[config.mk]
export PLATFORM = ihp-sg13g2
export DESIGN_NAME = ai_move_scanner_flat
export DESIGN_NICKNAME = d
export VERILOG_FILES = /design/src/rtl/ai_move_scanner_if.sv /design/src/rtl/ai_move_scanner.sv /design/src/flat_wrapper.sv
export SDC_FILE = /design/constraint.sdc
export NUM_CORES = 1
export LEC_CHECK = 0
export BUFFER_PORTS_ARGS = -buffer_cell sg13g2_buf_2
export CAP_MARGIN = 10
export CORE_ASPECT_RATIO = 1.2
export CORE_UTILIZATION = 50
export DETAILED_ROUTE_END_ITERATION = 7
export HOLD_SLACK_MARGIN = 0.02
export PLACE_DENSITY = 0.78
export SKIP_CTS_REPAIR_TIMING = 1
export SLEW_MARGIN = 20
export SYNTH_ARGS = -nofsm -noshare
export SYNTH_HDL_FRONTEND = slang
export SYNTH_SLANG_ARGS = --single-unit
[constraint.sdc]
create_clock -name clk -period 1.38 [get_ports clk]
set_input_delay 0.207 -clock clk [delete_from_list [all_inputs] [get_ports clk]]
set_output_delay 0.207 -clock clk [all_outputs]
set_load 0.02 [all_outputs]
[src/rtl/ai_move_scanner_if.sv]
// Handshake/bus bundle between the game-control FSM (master) and the
// tic-tac-toe move scanner (slave). Suffixes are from the scanner's view:
// _i is driven by the master, _o is driven by the scanner.
interface ai_move_scanner_if #(
  parameter int N = 3
);
  localparam int CELLS = N * N;
  localparam int IDX_W = $clog2(CELLS);

  logic                 start_i;
  logic                 abort_i;
  logic [2*CELLS-1:0]   board_i;
  logic                 busy_o;
  logic                 done_o;
  logic [IDX_W-1:0]     move_o;
  logic [3:0]           move_score_o;
  logic                 no_move_o;
  logic                 bad_board_o;

  // Game-control side: issues requests, consumes results.
  modport master (
    output start_i, abort_i, board_i,
    input  busy_o, done_o, move_o, move_score_o, no_move_o, bad_board_o
  );

  // Scanner side: consumes requests, produces results.
  modport slave (
    input  start_i, abort_i, board_i,
    output busy_o, done_o, move_o, move_score_o, no_move_o, bad_board_o
  );
endinterface

[src/rtl/ai_move_scanner.sv]
// ai_move_scanner: NxN tic-tac-toe move selector.
// On start the board is snapshotted and scanned one cell per clock. Each empty
// cell is scored (win 15 / block 12 / center 4 / corner 3 / other 1) and the
// best (strictly highest, lowest index on ties) is reported with a done pulse.
// Optional feature macro: AI_BLOCK_EN -- when defined, the score-12 "block the
// player's line" class is built; when undefined that logic is absent.
// Scoring is split into two register stages (candidate score, then fold into
// best) so the line-check logic and the compare/update do not share one path.
// This is why a scan takes CELLS+1 cycles in SCAN before DONE.
module ai_move_scanner #(
  parameter int         N           = 3,
  parameter logic [1:0] AI_CODE     = 2'b10,
  parameter logic [1:0] PLAYER_CODE = 2'b01
) (
  input  logic               clk,
  input  logic               rst,
  ai_move_scanner_if.slave   bus
);

  localparam int CELLS  = N * N;
  localparam int IDX_W  = $clog2(CELLS);
  localparam int K_W    = $clog2(CELLS + 1);  // k must reach CELLS (pipeline drain)
  localparam int RC_W   = $clog2(N);
  localparam int CTR_LO = (N - 1) / 2;
  localparam int CTR_HI = N / 2;

  localparam logic [1:0] EMPTY_CODE   = 2'b00;
  localparam logic [1:0] ILLEGAL_CODE = 2'b11;

  localparam logic [3:0] SCORE_WIN    = 4'd15;
  localparam logic [3:0] SCORE_BLOCK  = 4'd12;
  localparam logic [3:0] SCORE_CENTER = 4'd4;
  localparam logic [3:0] SCORE_CORNER = 4'd3;
  localparam logic [3:0] SCORE_OTHER  = 4'd1;

  typedef enum logic [1:0] {
    S_IDLE,
    S_SCAN,
    S_DONE
  } state_t;

  state_t              state_q;
  logic [2*CELLS-1:0]  snap_q;
  logic [K_W-1:0]      k_q;
  logic [RC_W-1:0]     row_q;
  logic [RC_W-1:0]     col_q;

  // Stage 1: score of the cell examined last cycle.
  logic                cand_valid_q;
  logic [3:0]          cand_score_q;
  logic [IDX_W-1:0]    cand_idx_q;

  // Stage 2: running best.
  logic [3:0]          best_score_q;
  logic [IDX_W-1:0]    best_idx_q;
  logic                bad_q;

  // Registered outputs.
  logic                busy_q;
  logic                done_q;
  logic [IDX_W-1:0]    move_q;
  logic [3:0]          move_score_q;
  logic                no_move_q;
  logic                bad_board_q;

  // Combinational scoring / fold results.
  logic [1:0]          cell_code;
  logic                cell_empty;
  logic                cell_bad;
  logic                win_hit;
  logic                block_hit;
  logic                is_center;
  logic                is_corner;
  logic [3:0]          cell_score;
  logic [3:0]          best_score_d;
  logic [IDX_W-1:0]    best_idx_d;
  logic                k_in_range;
  logic                last_col;
  logic                last_row;

  // True if placing `code` at (r,c) completes the row, column or a full-length
  // diagonal through (r,c), with every other cell of that line holding `code`.
  function automatic logic line_complete(
    input logic [2*CELLS-1:0] s,
    input logic [1:0]         code,
    input int                 r,
    input int                 c
  );
    logic row_ok;
    logic col_ok;
    logic dg_ok;
    logic ad_ok;
    row_ok = 1'b1;
    col_ok = 1'b1;
    dg_ok  = (r == c);
    ad_ok  = (r + c == N - 1);
    for (int j = 0; j < N; j++) begin
      if (j != c && s[2*(r*N + j) +: 2] != code) row_ok = 1'b0;
      if (j != r && s[2*(j*N + c) +: 2] != code) col_ok = 1'b0;
      if (j != r && s[2*(j*N + j) +: 2] != code) dg_ok = 1'b0;
      if (j != r && s[2*(j*N + (N - 1 - j)) +: 2] != code) ad_ok = 1'b0;
    end
    return row_ok | col_ok | dg_ok | ad_ok;
  endfunction

  // Score the cell at (row_q, col_q) against the snapshot with that cell as candidate.
  always_comb begin
    k_in_range = (int'(k_q) < CELLS);
    cell_code  = snap_q[2*(int'(row_q)*N + int'(col_q)) +: 2];
    cell_empty = (cell_code == EMPTY_CODE);
    cell_bad   = (cell_code == ILLEGAL_CODE);
    win_hit    = line_complete(snap_q, AI_CODE, int'(row_q), int'(col_q));
`ifdef AI_BLOCK_EN
    block_hit  = line_complete(snap_q, PLAYER_CODE, int'(row_q), int'(col_q));
`else
    block_hit  = 1'b0;
`endif
    is_center  = (int'(row_q) == CTR_LO || int'(row_q) == CTR_HI) &&
                 (int'(col_q) == CTR_LO || int'(col_q) == CTR_HI);
    is_corner  = (int'(row_q) == 0 || int'(row_q) == N - 1) &&
                 (int'(col_q) == 0 || int'(col_q) == N - 1);
    if (win_hit)         cell_score = SCORE_WIN;
    else if (block_hit)  cell_score = SCORE_BLOCK;
    else if (is_center)  cell_score = SCORE_CENTER;
    else if (is_corner)  cell_score = SCORE_CORNER;
    else                 cell_score = SCORE_OTHER;
    last_col   = (int'(col_q) == N - 1);
    last_row   = (int'(row_q) == N - 1);
  end

  // Fold the pending candidate into the best; strict > keeps the lowest index on ties.
  always_comb begin
    best_score_d = best_score_q;
    best_idx_d   = best_idx_q;
    if (cand_valid_q && (cand_score_q > best_score_q)) begin
      best_score_d = cand_score_q;
      best_idx_d   = cand_idx_q;
    end
  end

  // Scan FSM with all state, datapath and outputs registered.
  always_ff @(posedge clk or negedge rst) begin
    if (!rst) begin
      state_q      <= S_IDLE;
      snap_q       <= '0;
      k_q          <= '0;
      row_q        <= '0;
      col_q        <= '0;
      cand_valid_q <= 1'b0;
      cand_score_q <= '0;
      cand_idx_q   <= '0;
      best_score_q <= '0;
      best_idx_q   <= '0;
      bad_q        <= 1'b0;
      busy_q       <= 1'b0;
      done_q       <= 1'b0;
      move_q       <= '0;
      move_score_q <= '0;
      no_move_q    <= 1'b0;
      bad_board_q  <= 1'b0;
    end else begin
      case (state_q)
        S_IDLE: begin
          done_q <= 1'b0;
          busy_q <= 1'b0;
          // start wins over a simultaneous abort here.
          if (bus.start_i) begin
            snap_q       <= bus.board_i;
            k_q          <= '0;
            row_q        <= '0;
            col_q        <= '0;
            cand_valid_q <= 1'b0;
            best_score_q <= '0;
            best_idx_q   <= '0;
            bad_q        <= 1'b0;
            busy_q       <= 1'b1;
            state_q      <= S_SCAN;
          end
        end

        S_SCAN: begin
          if (bus.abort_i) begin
            // Cancel silently; the previous result registers stay as they were.
            cand_valid_q <= 1'b0;
            busy_q       <= 1'b0;
            state_q      <= S_IDLE;
          end else begin
            best_score_q <= best_score_d;
            best_idx_q   <= best_idx_d;
            if (k_in_range) begin
              cand_valid_q <= cell_empty;
              cand_score_q <= cell_score;
              cand_idx_q   <= IDX_W'(k_q);
              if (cell_bad) bad_q <= 1'b1;
              k_q <= k_q + K_W'(1);
              // The position stays on the last row after the final cell so
              // the line check never indexes outside the board.
              if (last_col) begin
                col_q <= '0;
                if (!last_row) row_q <= row_q + RC_W'(1);
              end else begin
                col_q <= col_q + RC_W'(1);
              end
            end else begin
              // Pipeline drained: publish the result.
              cand_valid_q <= 1'b0;
              done_q       <= 1'b1;
              move_q       <= bad_q ? '0 : best_idx_d;
              move_score_q <= bad_q ? '0 : best_score_d;
              no_move_q    <= (best_score_d == 4'd0);
              bad_board_q  <= bad_q;
              state_q      <= S_DONE;
            end
          end
        end

        S_DONE: begin
          // Single done cycle; abort and start are not acted on here.
          done_q  <= 1'b0;
          busy_q  <= 1'b0;
          state_q <= S_IDLE;
        end

        default: begin
          state_q <= S_IDLE;
        end
      endcase
    end
  end

  assign bus.busy_o       = busy_q;
  assign bus.done_o       = done_q;
  assign bus.move_o       = move_q;
  assign bus.move_score_o = move_score_q;
  assign bus.no_move_o    = no_move_q;
  assign bus.bad_board_o  = bad_board_q;

endmodule

[src/flat_wrapper.sv]
// flat-port wrapper written by rule: the top's interface ports become plain ports
module ai_move_scanner_flat 
#(
  parameter int         N           = 3,
  parameter logic [1:0] AI_CODE     = 2'b10,
  parameter logic [1:0] PLAYER_CODE = 2'b01
)
  (clk, rst, bus_start_i, bus_abort_i, bus_board_i, bus_busy_o, bus_done_o, bus_move_o, bus_move_score_o, bus_no_move_o, bus_bad_board_o);
  ai_move_scanner_if #(.N(N)) bus_i ();
  input  logic clk;
  input  logic rst;
  input wire logic [$bits(bus_i.start_i)-1:0] bus_start_i;
  input wire logic [$bits(bus_i.abort_i)-1:0] bus_abort_i;
  input wire logic [$bits(bus_i.board_i)-1:0] bus_board_i;
  output wire logic [$bits(bus_i.busy_o)-1:0] bus_busy_o;
  output wire logic [$bits(bus_i.done_o)-1:0] bus_done_o;
  output wire logic [$bits(bus_i.move_o)-1:0] bus_move_o;
  output wire logic [$bits(bus_i.move_score_o)-1:0] bus_move_score_o;
  output wire logic [$bits(bus_i.no_move_o)-1:0] bus_no_move_o;
  output wire logic [$bits(bus_i.bad_board_o)-1:0] bus_bad_board_o;
  assign bus_i.start_i = bus_start_i;
  assign bus_i.abort_i = bus_abort_i;
  assign bus_i.board_i = bus_board_i;
  assign bus_busy_o = bus_i.busy_o;
  assign bus_done_o = bus_i.done_o;
  assign bus_move_o = bus_i.move_o;
  assign bus_move_score_o = bus_i.move_score_o;
  assign bus_no_move_o = bus_i.no_move_o;
  assign bus_bad_board_o = bus_i.bad_board_o;
  ai_move_scanner #(.N(N), .AI_CODE(AI_CODE), .PLAYER_CODE(PLAYER_CODE)) u_core (.clk(clk), .rst(rst), .bus(bus_i));
endmodule
# Word-level counts from Yosys, hierarchy flattened
# Cells that the tools add are included.
[totals] memories=0 ff_bits=58 ram_bits=0 output_inout_bits=12 mem_bits_ro=0 latch_bits=0 in_bits=22 word_cells=167
[op_classes] order_cmp=2 div_mod_pow=0 multipliers=1 shift=7 reduce_logical=38 addsub=9 n_mux=55 bitwise_logic=5 n_eq_ne=33
[op_table] cell="$shiftx 18x32->2" n=6
[op_table] cell="$mux 4" n=11
[op_table] cell="$eq 32x3->1 const B" n=1
[op_table] cell="$ne 2x2->1 const B" n=16
[op_table] cell="$add 31x2->31 const B" n=1
[op_table] cell="$add 31x3->31 const B" n=1
[op_table] cell="$mux 2" n=12
[op_table] cell="$pmux 4 s2" n=3
[op_table] cell="$mux 1" n=22
[op_table] cell="$shiftx 18x4->2" n=1
[op_table] cell="$logic_and 1x1->1" n=14
[op_table] cell="$eq 2x2->1 const B" n=6
[op_table] cell="$pmux 2 s2" n=3
[op_table] cell="$reduce_and 3->1" n=4
[op_table] cell="$logic_not 2->1" n=4
[op_table] cell="$ne 2x2->1 const A" n=4
[op_table] cell="$reduce_and 2->1" n=4
[op_table] cell="$reduce_bool 2->1" n=4
[op_table] cell="$ne 2x1->1 const B" n=3
[op_table] cell="$pmux 1 s2" n=3
[op_table] cell="$reduce_and 6->1" n=1
[op_table] cell="$add 4x2->5" n=1
[op_table] cell="$reduce_and 5->1" n=1
[op_table] cell="$add 2x1->2 const B" n=2
[op_table] cell="other kinds (18)" n=22

# Longest topological paths before layout
# Gate-level depths: netlist of run 1.
[depth] word_depth=11 ltp_mapped=9 depth_no_buf=7

# Worst setup path after synthesis of run 1
# OpenSTA, ideal clock, no wires.
[synth_timing] path_type="register -> register" startpoint="register u_core.cand_score_q[1]" endpoint="register u_core.best_score_q[1]" arrival_time_ns=1.003 synth_period_minus_slack_ns=1.125 path_buffers=0 setup_slack_ns=0.255 required_time_ns=1.258 stages_incl_launch_ff=8 cell_sequence="dfrbpq_1 -> nand2b_1 -> a21oi_2 -> a21oi_1 -> o21ai_1 -> inv_2 -> nand2_2 -> mux2_1"
[synth_via] elab_chain_cells=5
[synth_rtl] element="start, declared" line="ai_move_scanner.sv:50" source="logic [3:0] cand_score_q;"
[synth_rtl] element="start signal, assigned" line="ai_move_scanner.sv:192" source="cand_score_q <= cell_score;"
[synth_rtl] element="$gt 4x4->1" line="ai_move_scanner.sv:135" source="if (cand_valid_q && (cand_score_q > best_score_q)) begin"
[synth_rtl] element="$logic_and 1x1->1" line="ai_move_scanner.sv:135"
[synth_rtl] element="$mux 4 (*)" line="ai_move_scanner.sv:135"
[synth_rtl] element="$mux 4 (*)" line="ai_move_scanner.sv:182" source="if (bus.abort_i) begin"
[synth_rtl] element="$pmux 4 s2 (*)" line="ai_move_scanner.sv:162" source="case (state_q)"
[synth_rtl] element="end signal, assigned" line="ai_move_scanner.sv:188" source="best_score_q <= best_score_d;"
[synth_rtl] element="end, declared" line="ai_move_scanner.sv:54" source="logic [3:0] best_score_q;"
# Every way passes the cells marked *; elsewhere a longest branch is shown, timed or not. The select of a mux whose other input is x is not followed.
# A chain may end at the register's enable or synchronous reset.

# Worst setup path after layout of run 1
[layout_timing] startpoint="register u_core.row_q[1]" endpoint="register u_core.cand_valid_q"
[layout_via] elab_chain_cells=7
[layout_rtl] element="start, declared" line="ai_move_scanner.sv:45" source="logic [RC_W-1:0] row_q;"
[layout_rtl] element="start signal, assigned" line="ai_move_scanner.sv:200" source="if (!last_row) row_q <= row_q + RC_W'(1);"
[layout_rtl] element="$mul 2x2->4" line="ai_move_scanner.sv:109" source="cell_code = snap_q[2*(int'(row_q)*N + int'(col_q)) +: 2];"
[layout_rtl] element="$add 4x2->5" line="ai_move_scanner.sv:109"
[layout_rtl] element="$shiftx 18x32->2" line="ai_move_scanner.sv:109"
[layout_rtl] element="$logic_not 2->1" line="ai_move_scanner.sv:110" source="cell_empty = (cell_code == EMPTY_CODE);"
[layout_rtl] element="$mux 1" line="ai_move_scanner.sv:190" source="if (k_in_range) begin"
[layout_rtl] element="$mux 1" line="ai_move_scanner.sv:182"
[layout_rtl] element="$pmux 1 s2" line="ai_move_scanner.sv:162"
[layout_rtl] element="end signal, assigned" line="ai_move_scanner.sv:191" source="cand_valid_q <= cell_empty;"
[layout_rtl] element="end, declared" line="ai_move_scanner.sv:49" source="logic cand_valid_q;"
# Every way passes these cells.

==> results of run 1 <==
## report_power, final
| group | switching [mW] | internal (mW) |
|---|---|---|
| sequential | 0.239 | 2.69 |
| combinational | 0.549 | 0.530 |
| clock | 0.479 | 0.884 |
## worst paths after layout
kind	startpoint	cells past startpoint	slack, ns	to
hold / removal	bus_board_i[15]	3	0.04	u_core.snap_q[15]$_DFFE_PN0P_
min in group asynchronous	rst	2	0.23	u_core.col_q[1]$_DFFE_PN0P_
hold reg to reg	u_core.bus.no_move_o$_DFFE_PN0P_	2	0.28	u_core.bus.no_move_o$_DFFE_PN0P_
setup reg to reg	u_core.row_q[1]$_DFFE_PN0P_	7	0.06	u_core.cand_valid_q$_DFFE_PN0P_
setup / recovery	u_core.row_q[1]$_DFFE_PN0P_	7	0.06	u_core.cand_valid_q$_DFFE_PN0P_
max in group asynchronous	rst	3	0.87	u_core.cand_idx_q[0]$_DFFE_PN0P_
## cell usage after synthesis, types with 8 or more instances
master	instances	area, um^2
and2_1	11	99.79
nor2_1	21	152.4
nand2b_1	8	72.58
nand2_1	19	137.9
dfrbpq_1	58	2841
mux2_1	32	580.6
nor2b_1	16	145.2
nand3_1	16	145.2
a21oi_1	15	136.1
a22oi_1	25	271.2
inv_1	18	97.98
o21ai_1	37	335.7
## placed cells by master, fill, tap and decap left out, types with 5 or more instances in the layout
cell type / count
a22oi_1: 25
nand3_1: 16
nor3_1: 6
a21oi_1: 15
buf_2: 42
and2_1: 11
dfrbpq_1: 54
buf_8: 17
buf_1: 23
nor2_1: 19
nor2b_1: 15
mux2_1: 32
inv_1: 24
nand2_1: 19
a21o_1: 5
o21ai_1: 37
nand2b_1: 8
## layer usage
layer   GRT usage  up-vias  share of wire
Metal4  0.0004553        0          0.069
Metal5          0        -              0
Metal3     0.1068      125           0.40
Metal2     0.2094     1192           0.53
Metal1          -     1370              -
## worst max-delay path: cells and delay by family, from the launching register on
kind,cells,cell delay (ns)
compound gates,4,0.53
flops,1,0.23
simple gates,3,0.43
## sequential cells by signal (all words and copies together) (netlist names), 2 cells and up
name                     cells
u_core.cand_idx_q            4
u_core.state_q               2
u_core.cand_score_q          4
u_core.bus.move_o            4
u_core.k_q                   4
u_core.best_score_q          4
u_core.bus.move_score_o      4
u_core.snap_q               18
u_core.best_idx_q            4
u_core.col_q                 2
u_core.row_q                 2
## logic make-up (layout without fill, tap and decap cells)
logic type	count (synthesis)	in the layout	share of synthesized area
simple gates	114	114	0.1764
compound gates	87	87	0.1529
flops	58	58	0.4942
buf+inv	38	114	0.05460
mux	34	34	0.1143
xor+xnor	3	3	0.007575
## layout make-up
type | instances | area [um^2] | share of cell area
flip-flops and latches | 58 | 2849 | 0.4297
multi-input cells | 238 | 2605 | 0.3930
repair buffers | 70 | 631.4 | 0.09524
clock buffers | 17 | 391.9 | 0.05911
inverters | 21 | 119.8 | 0.01806
clock inverters | 6 | 32.66 | 0.004926
==> impl_metrics.ini, run 1 <==
[setup_path]
critPathMaxFanout = 8
path_class = register to register
crit_arrival_ns = 1.51
cp_cell_sequence = nor2b_2, a22oi_1, nand2b_1, a221oi_1, o21ai_1, or2_1, o21ai_1
max_stage_delay_ns = 0.23
path_common_cell = o21ai_1
worstPathRequired_ns = 1.57
startpoint_type = register
cp_slowest_cell = dfrbpq_2
endpoint_kind = register

[power_and_ir_drop]
finalPower_mw = 5.375
power.density_nw_per_um2 = 810.8
peakVddDrop_mv = 13.37
leakagePower_nw = 314.4

[clocking]
cts.path.max_buffers = 2
cts.sinks = 58
root_buffer = buf_4
clk_pin_slew_ns = 0.03
htreeDepth = 4
clk_latency_ns = 0.33
cts_tree = done
cts_made_buffers = 17

[logic_synthesis]
synth.distinct_cells = 33
ys_warn_count = 1
ys.flop_type = dfrbpq_1
syn_area_per_cell_um2 = 17.22
synth_fp_nets = 356
ys_ff_latch = 58
syn_area_um2 = 5750
seq_area_frac_synth = 0.4942
syn_inst = 334

[layout]
fin_cells = 410
n_fill_cell = 592
n_antenna_cell = 0
post-route-util = 0.6000
drive_above_1_share = 0.1951
syn_to_final_growth_pct = 15.30
fin_area_um2 = 6630
final_nets = 428

[place]
dpl_worst_slack_ns = 0.01306
placed_cells = 386
portBuffers = 33
placed_area_um2 = 6167
dp_hpwl_um = 8056
place.gp.congestion = 0.4745

[routing]
drt-metal2-wl_um = 5632
routed_wl_um = 10540
via_per_inst = 6.554
via_count = 2687
wl_metal3_um = 4180
drt_iter0_drc = 273
wire_per_inst_um = 25.70
post-route-drc-count = 0
first_pass_iters = 4
wl_metal4_um = 724
ant_nets = 0

[grt]
antenna_found_initial = 0
grt_max_degree = 17
grt_usage = 0.07619
grt_pass1_vias = 2681
grt_pass1_wl_um = 16980
grt_overflow_total = 0

[floorplanning]
num_rows = 30
start_util = 0.5204
nWellTaps = 0
die_area_um2 = 20260
ios = 34
coreArea_um2 = 11050
dieWidth_um = 132.9
die_h_um = 152.5

[timing]
fin_crit_sh = 0.9547
finalSetupViolations = 0
hold_viol_final = 0
period_minus_slack_ns = 1.317
drv_slew = 0
fin_setup_tns_ns = 0
relSlewSlack = 0.8688
drv_fanout = 1
fin_ws_ns = 0.06252
fmax_mhz = 759.0
skew_ns = 0.005423
hold_ws_ns = 0.03713
tightest_slew_ns = 0.3290
grt_setup_unrepaired = yes

[min_path]
worst_hold_path_type = primary input to register

[flow_run]
drv_cap = 0

[run_status]
status = finished, violations left
violations = max-fanout violations
Power figures use the tool's default switching activity.
==> inputs of run 2 (changes only) <==
ABC_CLOCK_PERIOD_IN_PS = 1380   (was default)
PLACE_DENSITY = 0.71   (was 0.78)
==> impl_metrics.ini, run 2 (same netlist as run 1, synthesis figures left out) <==
[run_status]
violations = max-fanout violations
status = finished, violations left

[power_and_ir_drop]
leakagePower_nw = 312.7
power.density_nw_per_um2 = 805.9
peakVddDrop_mv = 9.227

[layout]
n_fill_cell = 585
final_common_cell = dfrbpq_1
final_nets = 435
syn_to_final_growth_pct = 16.63
drive_above_1_share = 0.1823
fin_area_um2 = 6706
layout_common_cells = 55 x dfrbpq_1, 37 x o21ai_1, 37 x buf_2
regMostFlops = u_core.snap_q
n_antenna_cell = 0
largest_reg_flops = 18

[timing]
period_minus_slack_ns = 1.309
hold_viol_final = 0
skew_ns = 0.007756
hold_ws_ns = 0.03987
relSlewSlack = 0.8894
drv_slew = 0
fin_ws_ns = 0.07129
fmax_mhz = 764.1
fin_crit_sh = 0.9483
tightest_slew_ns = 0.2774
finalSetupViolations = 0
drv_fanout = 1
grt_setup_unrepaired = no
fin_setup_tns_ns = 0

[setup_path]
max_stage_delay_ns = 0.26
crit_arrival_ns = 1.50
critPathMaxFanout = 8
worstPathRequired_ns = 1.58
cp_cell_sequence = buf_1, nand2_1, o21ai_1, a22oi_1, a21o_1, o21ai_1, nand3_1, o21ai_1
cp_slowest_cell = dfrbpq_1
path_common_cell = o21ai_1
path_class = register to register
startpoint_type = register
endpoint_kind = register

[clocking]
cts.path.max_buffers = 2
root_buffer = buf_4
cts_made_buffers = 17
clk_pin_slew_ns = 0.04
clk_latency_ns = 0.34
htreeDepth = 4
cts_tree = done
cts.sinks = 58

[routing]
wire_per_inst_um = 25.48
via_count = 2690
first_pass_iters = 4
routed_wl_um = 10630
ant_nets = 0
via_per_inst = 6.451
post-route-drc-count = 0
drt_iter0_drc = 186

[place]
place.gp.congestion = 0.4688
dpl_worst_slack_ns = 0.06772
placed_area_um2 = 6260
portBuffers = 33
dp_hpwl_um = 8179

[flow_run]
drv_cap = 0

[grt]
antenna_found_initial = 0
grt_overflow_total = 0
grt_pass1_vias = 2730
grt_max_degree = 17
grt_usage = 0.07654
grt_pass1_wl_um = 17170

[floorplanning]
die_h_um = 152.5
start_util = 0.5204
dieWidth_um = 132.9
nWellTaps = 0
coreArea_um2 = 11050
die_area_um2 = 20260
num_rows = 30
ios = 34

[min_path]
worst_hold_path_type = primary input to register
## run 2: cell types whose count changed in the layout (fill, tap and decap cells not counted), sizes merged
| cell | delta |
|---|---|
| buf | +8 |
| dlygate4sd3 | -1 |
## run 2: report_power, final
part           internal [mW]  switching, mW  total (mW)
Sequential              2.69          0.232        2.92
Clock                  0.885          0.492        1.38
Combinational          0.548          0.554        1.10
## run 2: critical path, delay by kind of cell (launching register included)
| family | cells | cell delay [ns] |
|---|---|---|
| AOI/OAI and AO/OA | 5 | 0.57 |
| DFF | 1 | 0.26 |
| and+or+nand+nor | 2 | 0.20 |
| buffers and inverters | 1 | 0.13 |
## run 2: area by class of cell
class	instances	area [um^2]	area share
timing repair buffer	77	713.1	0.1063
inverter	21	119.8	0.01786
clock buffer	17	391.9	0.05844
sequential	58	2847	0.4245
multi-input combinational	238	2602	0.3880
clock inverter	6	32.66	0.004870
## run 2: final timing paths
path,start,end,slack (ns),cells after the start
min,bus_board_i[15],u_core.snap_q[15]$_DFFE_PN0P_,0.04,3
min reg2reg,u_core.bus.no_move_o$_DFFE_PN0P_,u_core.bus.no_move_o$_DFFE_PN0P_,0.28,2
min in group asynchronous,rst,u_core.snap_q[6]$_DFFE_PN0P_,0.14,1
max reg2reg,u_core.row_q[0]$_DFFE_PN0P_,u_core.bad_q$_DFFE_PN0P_,0.07,8
max,u_core.row_q[0]$_DFFE_PN0P_,u_core.bad_q$_DFFE_PN0P_,0.07,8
max in group asynchronous,rst,u_core.snap_q[13]$_DFFE_PN0P_,0.83,3
## run 2: stage by stage
step	cells	total power [mW]	util
floorplan	334	3.677	-
global placement	394	3.995	0.5665
detailed placement	394	4.023	0.5665
CTS	417	5.415	0.6049
global route	417	5.675	0.6069
finish	417	5.405	0.6069
## run 2: routing by layer
metal | wire length [um] | vias up | global-route usage | part of all wire
Metal3 | 4253 | 84 | 0.1084 | 0.40
Metal1 | - | 1394 | - | -
Metal4 | 489 | 0 | 0.002049 | 0.046
Metal2 | 5885 | 1212 | 0.2074 | 0.55
Metal5 | 0 | - | 0 | 0
==> inputs of run 3 (changes only) <==
HOLD_SLACK_MARGIN = 0.08   (was 0.02)
==> impl_metrics.ini, run 3 (same netlist as run 1, synthesis figures left out) <==
[run_status]
violations = max-fanout violations
status = finished, violations left

[routing]
drt-metal2-wl_um = 5922
via_count = 2766
via_per_inst = 6.359
drt_iter0_drc = 187
post-route-drc-count = 0
wl_metal4_um = 619
ant_nets = 0
highest_layer = Metal5
wl_metal3_um = 4220
wire_per_inst_um = 24.85
first_pass_iters = 5
routed_wl_um = 10810

[place]
dp_hpwl_um = 8179
placed_cells = 394
place.gp.congestion = 0.4688
portBuffers = 33

[clocking]
clk_latency_ns = 0.33
cts.path.max_buffers = 2
htreeDepth = 4
clk_pin_slew_ns = 0.03
cts_tree = done
root_buffer = buf_4
cts_made_buffers = 17
cts.sinks = 58

[floorplanning]
start_util = 0.5204
nWellTaps = 0
ios = 34
coreArea_um2 = 11050
die_h_um = 152.5
die_area_um2 = 20260
dieWidth_um = 132.9
num_rows = 30

[grt]
grt_pass1_vias = 2730
antenna_found_initial = 0
grt_max_degree = 17
grt_overflow_total = 0
grt_pass1_wl_um = 17170
grt_usage = 0.07654

[power_and_ir_drop]
pwr-share-clk = 0.252
p_int_mw = 4.152
p_switching_mw = 1.276
peakVddDrop_mv = 7.131
power.density_nw_per_um2 = 775.5
leakagePower_nw = 299.0
pwr-share-seq = 0.539
p_sw_frac = 0.2350
combPwrFrac = 0.209

[layout]
n_fill_cell = 575
final_common_cell = dfrbpq_1
largest_reg_flops = 18
n_antenna_cell = 0
final_nets = 453
seq_area_um2 = 2847
drive_above_1_share = 0.1747
layout_common_cells = 55 x dfrbpq_1, 37 x o21ai_1, 37 x buf_2
regMostFlops = u_core.snap_q
syn_to_final_growth_pct = 21.74
multi_input_area_um2 = 2602
fin_cells = 435

[setup_path]
worstPathRequired_ns = 1.57
crit_arrival_ns = 1.49
path_class = register to register
critPathMaxFanout = 8
endpoint_kind = register
startpoint_type = register

[timing]
fin_crit_sh = 0.9414
drv_fanout = 1
finalSetupViolations = 0
fmax_mhz = 769.7
relSlewSlack = 0.8870
skew_ns = 0.006407
hold_viol_final = 0
period_minus_slack_ns = 1.299
grt_setup_unrepaired = no
drv_slew = 0
tightest_slew_ns = 0.2833
fin_setup_tns_ns = 0

[flow_run]
drv_cap = 0

[min_path]
worst_hold_path_type = primary input to asynchronous set/reset pin
[run 3: worst max-delay path, cell delays in order (launching register included)]
cell	delay, ns
dfrbpq_1	0.26
buf_1	0.13
nand2_1	0.08
o21ai_1	0.11
a22oi_1	0.12
a21o_1	0.14
o21ai_1	0.15
nand3_1	0.11
o21ai_1	0.06
[run 3: power by group through the flow]
stage | Clock, mW | Combinational [mW] | Sequential, mW
detailed placement | 0 | 1.08 | 2.94
global placement | 0 | 1.06 | 2.93
global route | 1.50 | 1.24 | 2.97
CTS | 1.40 | 1.09 | 2.92
finish | 1.37 | 1.13 | 2.93
floorplan | 0 | 0.822 | 2.85
[run 3: path summary, 6_finish.rpt]
check / endpoint / from / cells after the start / slack (ns)
setup / recovery: u_core.bad_q$_DFFE_PN0P_ / u_core.row_q[0]$_DFFE_PN0P_ / 8 / 0.08
hold / removal: u_core.snap_q[6]$_DFFE_PN0P_ / rst / 1 / 0.14
setup reg to reg: u_core.bad_q$_DFFE_PN0P_ / u_core.row_q[0]$_DFFE_PN0P_ / 8 / 0.08
hold reg to reg: u_core.bus.no_move_o$_DFFE_PN0P_ / u_core.bus.no_move_o$_DFFE_PN0P_ / 2 / 0.28
max in group asynchronous: u_core.snap_q[13]$_DFFE_PN0P_ / rst / 3 / 0.83
min in group clk: u_core.bus.busy_o$_DFFE_PN0P_ / bus_abort_i / 4 / 0.18
[run 3: stage by stage]
stage / setup slack, ns / instance area [um^2] / total power [mW] / util / hold slack (ns)
finish: 0.08084 / 7000 / 5.428 / 0.6335 / 0.1446
global route: 0.002587 / 7000 / 5.708 / 0.6335 / 0.1246
CTS: 0.04934 / 6684 / 5.415 / 0.6049 / 0.01882
detailed placement: 0.06772 / 6260 / 4.023 / 0.5665 / 0.2745
global placement: 0.1029 / 6260 / 3.995 / 0.5665 / 0.2708
floorplan: 0.2554 / 5750 / 3.677 / - / 0.2835
[run 3: final cells by class]
cell class,instances,area share
clock buffers,17,0.05599
repair buffers,95,0.1439
inverters,21,0.01711
flip-flops and latches,58,0.4067
multi-input cells,238,0.3717
clock inverters,6,0.004666
[run 3: per-layer routing]
metal   vias up  GRT usage
Metal2     1234     0.2074
Metal5        -          0
Metal3      100     0.1084
Metal4        3   0.002049
Metal1     1429          -
